$ cat src/rtl/mux_scan_ctrl.sv
// rtl/mux_scan_ctrl.sv - 4-channel mux scanner: settles DWELL cycles per channel and publishes a 4-bit word
`timescale 1ns/1ps

module mux_scan_ctrl #(
    parameter int DWELL = 2
) (
    input  logic       clk,
    input  logic       rst_n,
    input  logic       start,
    input  logic       cont,
    input  logic       mux_o,
    output logic [1:0] sel,
    output logic       busy,
    output logic       done,
    output logic [3:0] data
);

    typedef enum logic [1:0] {
        S_IDLE   = 2'd0,
        S_SETTLE = 2'd1,
        S_DONE   = 2'd2
    } state_t;

    localparam logic [3:0] CNT_LAST = 4'(DWELL - 1);

    state_t     state_q, state_d;
    logic [1:0] sel_q, sel_d;
    logic [3:0] cnt_q, cnt_d;
    logic [3:0] shadow_q, shadow_d;
    logic [3:0] data_q, data_d;
    logic       capture;

    assign capture = (state_q == S_SETTLE) && (cnt_q == CNT_LAST);

    always_ff @(posedge clk or negedge rst_n) begin
        if (!rst_n) begin
            state_q  <= S_IDLE;
            sel_q    <= 2'd0;
            cnt_q    <= 4'd0;
            shadow_q <= 4'd0;
            data_q   <= 4'd0;
        end else begin
            state_q  <= state_d;
            sel_q    <= sel_d;
            cnt_q    <= cnt_d;
            shadow_q <= shadow_d;
            data_q   <= data_d;
        end
    end

    always_comb begin
        state_d  = state_q;
        sel_d    = sel_q;
        cnt_d    = cnt_q;
        shadow_d = shadow_q;
        data_d   = data_q;
        case (state_q)
            S_IDLE: begin
                sel_d = 2'd0;
                cnt_d = 4'd0;
                if (start) begin
                    state_d = S_SETTLE;
                end
            end
            S_SETTLE: begin
                if (capture) begin
                    shadow_d[sel_q] = mux_o;
                    cnt_d           = 4'd0;
                    // The last channel's bit is captured on the same edge that publishes the word.
                    if (sel_q == 2'd3) begin
                        state_d = S_DONE;
                        data_d  = shadow_d;
                    end else begin
                        sel_d = sel_q + 2'd1;
                    end
                end else begin
                    cnt_d = cnt_q + 4'd1;
                end
            end
            S_DONE: begin
                sel_d   = 2'd0;
                cnt_d   = 4'd0;
                state_d = cont ? S_SETTLE : S_IDLE;
            end
            default: begin
                state_d = S_IDLE;
                sel_d   = 2'd0;
                cnt_d   = 4'd0;
            end
        endcase
    end

    always_comb begin
        sel  = sel_q;
        busy = (state_q != S_IDLE);
        done = (state_q == S_DONE);
        data = data_q;
    end

endmodule

$ cat config.mk
export PLATFORM = asap7
export DESIGN_NAME = mux_scan_ctrl
export DESIGN_NICKNAME = d
export VERILOG_FILES = /design/src/rtl/mux_scan_ctrl.sv
export SDC_FILE = /design/constraint.sdc
export NUM_CORES = 1
export LEC_CHECK = 0
export ABC_CLOCK_PERIOD_IN_PS = 300
export BUFFER_PORTS_ARGS = -buffer_cell BUFx2_ASAP7_75t_R
export CORE_MARGIN = 1
export CORE_UTILIZATION = 55
export CORNER = TC
export CTS_CLUSTER_SIZE = 10
export DETAILED_ROUTE_END_ITERATION = 7
export GPL_TIMING_DRIVEN = 0
export PLACE_DENSITY_LB_ADDON = 0.15
export SLEW_MARGIN = 20
export SYNTH_ARGS = -nofsm -noshare
export SYNTH_HDL_FRONTEND = slang
export SYNTH_SLANG_ARGS = --single-unit
$ cat constraint.sdc
# times in ps, capacitances in fF
create_clock -name clk -period 300 [get_ports clk]
set_input_delay 30 -clock clk [delete_from_list [all_inputs] [get_ports clk]]
set_output_delay 30 -clock clk [all_outputs]
set_load 0.5 [all_outputs]
==> results of run 1 <==
-- path summary, 6_finish.rpt --
path | end | slack (ps) | cells past startpoint
worst max-delay path | shadow_q[0] | 60 | 5
worst min-delay path | shadow_q[0] | 10 | 2
worst max register to register | shadow_q[0] | 60 | 5
worst min register to register | data[1] | 56 | 1
max in group asynchronous | cnt_q[0] | 263 | 3
min in group asynchronous | data[0] | 16 | 3
-- metrics by stage --
stage,instance area (µm²),hold WS (ps),power (mW),std cells
finish,14.13,10.20,0.2868,137
global route,14.13,6.763,0.2985,137
CTS,14.06,1.082,0.2879,136
detailed placement,13.56,39.26,0.2450,131
global placement,13.56,38.72,0.2425,131
floorplan,11.75,8.837,0.2192,87
-- logic make-up after synthesis --
| kind of cell | synth area share [%] |
|---|---|
| and+or+nand+nor | 26.70 |
| xor gates and xnor gates | 2.880 |
| DFF | 51.05 |
| buffers and inverters | 6.937 |
| other | 0.3927 |
| AOI/OAI and AO/OA | 12.04 |
-- power by group through the flow --
stage / clock, mW / sequential (mW) / combinational [mW]
floorplan: 0 / 0.115 / 0.105
global placement: 0 / 0.117 / 0.126
detailed placement: 0 / 0.118 / 0.127
CTS: 0.0441 / 0.116 / 0.128
global route: 0.0467 / 0.118 / 0.134
finish: 0.0436 / 0.116 / 0.127
-- per-layer routing --
| layer | routed length [µm] | track usage [%] |
|---|---|---|
| M5 | 10 | 3.893 |
| M3 | 87 | 11.70 |
| M4 | 13 | 2.300 |
| M7 | 0 | 0 |
| M2 | 59 | 10.60 |
| M6 | 0 | 0 |
-- state kept, by name, indices dropped and copies added (netlist names) --
signal and cells:
state_q 2, cnt_q 4, sel 2, data 4
shadow_q 3
-- final cells by class --
class	count	area, µm²	share of cell area, %
tie cells	15	0.6561	4.644
flip-flops and latches	15	5.686	40.25
plain buffers	2	0.2333	1.651
clock buffers	4	0.4228	2.993
repair buffers	14	1.021	7.224
well taps	32	0.9331	6.605
inverters	12	0.5395	3.818
multi-input cells	43	4.636	32.82
-- cells in the mapped netlist (all sizes together) --
master | instances | area [µm²]
OR3 | 3 | 0.2624
NOR2 | 1 | 0.08748
AND3 | 11 | 0.9623
AO21 | 3 | 0.2916
INV | 12 | 0.5395
DFFASRHQN | 15 | 5.686
OAI21 | 1 | 0.1166
AND5 | 1 | 0.2916
AOI21 | 6 | 0.6998
NAND3 | 1 | 0.1604
AND2 | 5 | 0.4957
BUF | 2 | 0.2333
XNOR2 | 1 | 0.1604
XOR2 | 1 | 0.1604
OA211 | 1 | 0.1166
OR2 | 1 | 0.08748
TIEHI | 1 | 0.04374
AND4 | 2 | 0.2187
NAND2 | 4 | 0.4082
AO32 | 1 | 0.1166
-- worst reg2reg max path, stage by stage (launching register included) --
cell         delay (ps)
DFFASRHQNx1          81
INVx2                28
AND5x2               46
BUFx6f               24
AND3x1               26
AO21x2               21
-- what timing repair did --
item | CTS | global route
resized for setup | 0 | 0
hold buffers | 1 | 1
endpoints found under the hold margin | 15 | 5
setup buffers | 0 | 0
==> results.py, run 1 <==
metrics = {
    "grt": {
        "overflow": 0,
        "grt_max_degree": 16,
        "grt_pass1_vias": 725,
        "grt_use_total_pct": 5.780,
        "grt_first_pass_wirelength_um": 300,
    },
    "yosys": {
        "ys_types": 26,
        "synthesis.area_um2": 11.14,
        "yosysWarnings": 1,
        "seq_area_frac_synth_pct": 51.05,
        "syn-instance-count": 73,
        "yosys_register_bits": 15,
        "syn_avg_cell_area_um2": 0.1526,
    },
    "route": {
        "drtIter0Drc": 12,
        "wl_per_cell_um": 1.248,
        "wirelength_um": 171,
        "via_per_inst": 5.380,
        "postRouteAntennaNets": 0,
        "firstDrtPassIters": 2,
        "vias": 737,
        "drc": 0,
    },
    "worst_setup_path": {
        "crit_chain": "INVx2 > AND5x2 > BUFx6f > AND3x1 > AO21x2",
        "startpoint": "state_q[0]",
        "r2r-start": "state_q[0]",
        "worstPathArrival_ps": 268,
        "slowest_delay_ps": 81,
        "worst_setup_path_start_kind": "flop",
        "critPathTopFamily": "flip-flops",
        "cp_slowest_cell": "DFFASRHQNx1",
        "cp-end-kind": "flop",
        "required_ps": 328,
        "path_max_fanout": 10,
        "worst-setup-path-type": "reg -> reg",
        "critPathBufInv": 2,
    },
    "sta": {
        "worst_slew_pin_slew_ps": 62.87,
        "setup_tns_ps": 0,
        "max_slew_margin_pct": 80.35,
        "fmax_mhz": 4164,
        "rsz0062_at_grt": "no",
        "hold_viol": 0,
        "worst_clock_skew_ps": 3.270,
        "finalCritPeriodShare_pct": 80.06,
        "fin_ws_ps": 59.82,
        "setup_viol_count_final": 0,
        "slew_viol_final": 0,
        "period_needed_ps": 240.2,
    },
    "cts": {
        "clock_latency_ps": 44,
        "clockBufferDepth": 2,
        "path_clk_slew_ps": 28,
        "cts_root_buf": "BUFx2",
        "numCtsBuffers": 3,
        "htreeDepth": 1,
        "cts_tree": "done",
        "cts_sinks": 15,
    },
    "finish": {
        "area_growth_pct": 26.83,
        "final_cell_mix": "BUFx2 (17), DFFASRHQNx1 (15), TIEHIx1 (15)",
        "diodes": 0,
        "drive_gt1_share_pct": 33.33,
        "fillers": 96,
        "post-route-util_pct": 73.86,
        "fin_nets": 111,
        "final_common_cell": "BUFx2",
    },
    "place": {
        "hpwl_um": 132.9,
        "portBuffers": 12,
        "dp_slack_ps": 65.21,
        "gp_congestion": 0.4671,
    },
    "die": {
        "die-height_um": 6.500,
        "start_util_pct": 58.23,
        "io_pins": 13,
        "die_w_um": 6.500,
        "rows": 16,
        "fp.coreArea_um2": 19.13,
        "dieArea_um2": 42.25,
    },
    "power_and_ir_drop": {
        "switching_share_pct": 36.28,
        "power_frac_clock_pct": 15.2,
        "irDropWorstVdd_uv": 7250,
        "p_seq_share_pct": 40.4,
        "p_per_area_nw_per_um2": 20300,
        "leakage_nw": 8.992,
        "p_sw_mw": 0.1040,
        "internal_power_mw": 0.1827,
        "p_comb_share_pct": 44.3,
    },
    "flow_run": {
        "drv_cap": 0,
    },
    "min_path": {
        "hp-class": "in -> reg",
        "min_from": "mux_o",
    },
    "outcome": {
        "status": "finished clean",
    },
}
(Power assumes the default switching activity.)
==> run 2: changes to the inputs <==
- ABC_CLOCK_PERIOD_IN_PS: 300 -> 200
- CORE_UTILIZATION: 55 -> 49
- clock period: 300 -> 200 ps (I/O delays scaled with it)
==> results.py, run 2 (same netlist as run 1, synthesis figures left out) <==
metrics = {
    "cts": {
        "clockBufferDepth": 2,
        "htreeDepth": 1,
        "cts_sinks": 15,
        "numCtsBuffers": 3,
        "path_clk_slew_ps": 27,
        "cts_root_buf": "BUFx2",
        "clock_latency_ps": 42,
        "cts_tree": "done",
    },
    "finish": {
        "final_common_cell": "BUFx2",
        "final_cells": 156,
        "drive_gt1_share_pct": 45.08,
        "post-route-util_pct": 73.29,
        "final_cell_mix": "BUFx2 (18), BUFx3 (16), DFFASRHQNx1 (15), TIEHIx1 (15)",
        "fin_nets": 128,
        "diodes": 0,
        "area_growth_pct": 41.89,
    },
    "route": {
        "firstDrtPassIters": 2,
        "vias": 845,
        "drc": 0,
        "via_per_inst": 5.417,
        "wirelength_um": 192,
        "postRouteAntennaNets": 0,
        "drtIter0Drc": 9,
        "wl_per_cell_um": 1.231,
    },
    "grt": {
        "overflow": 0,
        "grt_pass1_vias": 752,
        "grt_use_total_pct": 5.659,
        "grt_first_pass_wirelength_um": 326,
        "grt_max_degree": 16,
    },
    "sta": {
        "fin_ws_ps": -16.47,
        "period_needed_ps": 216.5,
        "max_slew_margin_pct": 79.13,
        "worst_clock_skew_ps": 3.317,
        "fmax_mhz": 4620,
        "worst_slew_pin_slew_ps": 66.80,
        "hold_viol": 0,
        "slew_viol_final": 0,
        "rsz0062_at_grt": "yes",
        "finalCritPeriodShare_pct": 108.2,
        "setup_viol_count_final": 8,
    },
    "flow_run": {
        "drv_cap": 0,
    },
    "worst_setup_path": {
        "worstPathArrival_ps": 243,
        "path_max_fanout": 5,
        "required_ps": 226,
        "worst-setup-path-type": "reg -> reg",
        "cp-end-kind": "flop",
        "worst_setup_path_start_kind": "flop",
    },
    "die": {
        "start_util_pct": 51.66,
        "die-height_um": 6.767,
        "dieArea_um2": 45.79,
        "io_pins": 13,
        "fp.coreArea_um2": 21.56,
        "rows": 17,
        "die_w_um": 6.767,
    },
    "place": {
        "hpwl_um": 133.9,
        "gp_congestion": 0.4812,
        "place_inst": 133,
        "portBuffers": 12,
    },
    "power_and_ir_drop": {
        "p_per_area_nw_per_um2": 30000,
        "p_total_mw": 0.4741,
        "irDropWorstVdd_uv": 9429,
        "leakage_nw": 11.85,
    },
    "min_path": {
        "hp-class": "in -> reg",
    },
    "outcome": {
        "violations": "setup timing",
        "status": "finished with violations",
    },
}
[run 2: cell types whose count changed in the layout (fill, tap and decap cells not counted), sizes merged]
cell	delta
BUF	+17
[run 2: per-layer routing]
| layer | routed length, µm | global-route usage [%] | up-vias |
|---|---|---|---|
| M1 | - | - | 323 |
| M4 | 20 | 1.925 | 8 |
| M5 | 4 | 1.576 | 0 |
| M6 | 0 | 0 | 0 |
| M2 | 74 | 12.99 | 465 |
| M3 | 92 | 11.21 | 49 |
| M7 | 0 | 0 | - |
[run 2: worst paths after layout]
check	endpoint	depth (start not counted)	slack (ps)	from
worst min register to register	data[1]	1	56	data[1]
max in group asynchronous	state_q[1]	3	170	rst_n
min in group asynchronous	cnt_q[2]	3	9	rst_n
worst max register to register	shadow_q[1]	5	-16	cnt_q[0]
worst max-delay path	shadow_q[1]	5	-16	cnt_q[0]
worst min-delay path	shadow_q[0]	2	2	mux_o
[run 2: metrics by stage]
step	TNS, ps	hold slack (ps)	area (µm²)	setup WS, ps
2_1_floorplan	-101.7	-1.163	11.75	-21.32
3_3_place_gp	-199.1	29.57	13.62	-30.87
3_5_place_dp	-218.9	29.47	13.62	-32.19
4_1_cts	-65.39	3.439	15.08	-13.87
5_1_grt	-117.4	0.4199	15.80	-19.75
6_report	-75.98	1.782	15.80	-16.47
[run 2: layout make-up]
cell class	instances	area [µm²]
fill	114	5.759
inverter	12	0.5540
tap	34	0.9914
tie	15	0.6561
buffer	2	0.2916
multi-input combinational	43	4.768
sequential	15	5.686
clock buffer	4	0.2916
timing repair buffer	31	2.566
[run 2: critical path, stage by stage (launching register included)]
cell and delay [ps]:
DFFASRHQNx1 67, INVx1 19, AND5x2 47, BUFx6f 22, AND3x1 25, OR2x2 19
[run 2: where the power goes]
| group | switching, mW | internal, mW | total, mW |
|---|---|---|---|
| Combinational | 0.113 | 0.151 | 0.265 |
| Clock | 0.0271 | 0.0204 | 0.0475 |
| Sequential | 0.0283 | 0.134 | 0.162 |
| Total | 0.169 | 0.305 | 0.474 |
[run 2: repair_timing]
item,CTS,global route
endpoints found under the hold margin,15,0
setup buffers,10,6
pin swaps,4,3
cloned,1,0
gates resized for setup,2,5
endpoints found under the setup margin,12,14
hold buffers,2,0
==> run 3: changes to the inputs <==
- BUFFER_PORTS_ARGS: -buffer_cell BUFx2_ASAP7_75t_R -> -buffer_cell BUFx4_ASAP7_75t_R
==> results.py, run 3 (same netlist as run 1, synthesis figures left out) <==
metrics = {
    "power_and_ir_drop": {
        "p_seq_share_pct": 32.8,
        "internal_power_mw": 0.3285,
        "irDropWorstVdd_uv": 9712,
        "switching_share_pct": 34.29,
        "power_frac_clock_pct": 13.1,
        "p_sw_mw": 0.1715,
        "p_per_area_nw_per_um2": 30920,
        "p_total_mw": 0.5000,
        "p_comb_share_pct": 54.1,
        "leakage_nw": 12.67,
    },
    "sta": {
        "slew_viol_final": 0,
        "rsz0062_at_grt": "yes",
        "fin_ws_ps": -14.40,
        "finalCritPeriodShare_pct": 107.2,
        "setup_tns_ps": -75.68,
        "max_slew_margin_pct": 80.28,
        "setup_viol_count_final": 9,
        "worst_clock_skew_ps": 3.221,
        "fmax_mhz": 4664,
        "hold_viol": 0,
        "worst_slew_pin_slew_ps": 63.11,
        "period_needed_ps": 214.4,
    },
    "min_path": {
        "hold_end": "shadow_q[0]",
        "min_from": "mux_o",
        "min_delay_path_depth": 2,
        "hp-class": "in -> reg",
    },
    "cts": {
        "htreeDepth": 1,
        "cts_tree": "done",
        "cts_sinks": 15,
        "cts_root_buf": "BUFx2",
        "clock_latency_ps": 44,
        "path_clk_slew_ps": 28,
        "clockBufferDepth": 2,
        "numCtsBuffers": 3,
    },
    "die": {
        "io_pins": 13,
        "dieArea_um2": 45.79,
        "fp.coreArea_um2": 21.56,
        "start_util_pct": 51.66,
        "die_w_um": 6.767,
        "rows": 17,
        "die-height_um": 6.767,
    },
    "route": {
        "wl_m4_um": 15,
        "via_per_inst": 5.240,
        "postRouteAntennaNets": 0,
        "wl_per_cell_um": 1.299,
        "drc": 0,
        "wl_m2_um": 72,
        "wl_m3_um": 103,
        "drtIter0Drc": 5,
        "firstDrtPassIters": 2,
        "vias": 807,
        "wirelength_um": 200,
    },
    "place": {
        "gp_congestion": 0.4758,
        "hpwl_um": 133.6,
        "portBuffers": 12,
    },
    "finish": {
        "diodes": 0,
        "area_growth_pct": 45.16,
        "drive_gt1_share_pct": 43.33,
        "fin_nets": 126,
        "final_cell_mix": "DFFASRHQNx1 (15), TIEHIx1 (15), BUFx3 (13)",
    },
    "worst_setup_path": {
        "r2r-start": "cnt_q[3]",
        "reg2reg_slack_ps": -14,
        "worstPathArrival_ps": 242,
        "cp-end-kind": "flop",
        "r2r-end": "shadow_q[0]",
        "worst-setup-path-type": "reg -> reg",
        "rr_worst_depth": 5,
        "required_ps": 228,
        "path_max_fanout": 5,
        "worst_setup_path_start_kind": "flop",
    },
    "flow_run": {
        "drv_cap": 0,
    },
    "outcome": {
        "violations": "setup timing",
        "status": "finished with violations",
    },
    "grt": {
        "grt_use_total_pct": 5.726,
        "overflow": 0,
        "grt_pass1_vias": 755,
        "grt_max_degree": 16,
        "grt_first_pass_wirelength_um": 323,
    },
}
==> run 3: how the worst max path moves through the flow <==
stage,startpoint,end,slack [ps],cells after the start
final,cnt_q[3],shadow_q[0],-14,5
after global routing,cnt_q[0],shadow_q[0],-20,5
after global placement,state_q[0],shadow_q[0],-31,5
after CTS,cnt_q[2],shadow_q[0],-22,5
after detailed placement,state_q[0],shadow_q[0],-32,5
after floorplan,state_q[0],shadow_q[0],-21,5
==> run 3: layer usage <==
metal  vias up  share of wire (%)  track usage (%)
M7           -                  0                0
M6           0                  0                0
M5           0                3.5            2.660
M4          10                7.5            2.021
M3          40                 52            11.36
M2         438                 36            12.09
M1         319                  -                -
==> run 3: area by class of cell <==
cell class	instances	area [µm²]
timing repair buffer	29	2.814
sequential	15	5.686
tap	34	0.9914
clock buffer	4	0.4228
multi-input combinational	43	4.753
inverter	12	0.5540
buffer	2	0.2916
tie	15	0.6561
fill	112	5.395
==> run 3: power by group through the flow <==
stage	clock network, mW	registers (mW)	logic (mW)
after floorplan	0	0.172	0.157
after global placement	0	0.176	0.201
after detailed placement	0	0.177	0.203
after CTS	0.0654	0.166	0.236
after global routing	0.0682	0.167	0.282
final	0.0656	0.164	0.271
==> run 3: timing repair <==
| action | CTS | global route |
|---|---|---|
| pin swaps | 4 | 4 |
| setup endpoints to repair | 13 | 14 |
| setup buffers | 6 | 8 |
| gates cloned | 1 | 0 |
| resized for setup | 5 | 3 |
| hold buffers | 2 | 0 |
| hold endpoints to repair | 15 | 0 |
==> run 3: critical path: stages, from the launching register on <==
cell and delay, ps:
DFFASRHQNx1 65, AND2x4 24, AND5x2 43, BUFx6f 22, AND3x1 24, AO21x2 20
==> run 3: through the flow <==
step	hold WS, ps	instances	setup WS, ps	util [%]	area (µm²)
after floorplan	-1.163	87	-21.32	-	11.75
after global placement	27.07	133	-31.24	64.77	13.97
after detailed placement	27.15	133	-32.28	64.77	13.97
after CTS	5.615	146	-22.47	71.20	15.35
after global routing	3.286	154	-19.76	74.98	16.17
final	5.499	154	-14.40	74.98	16.17
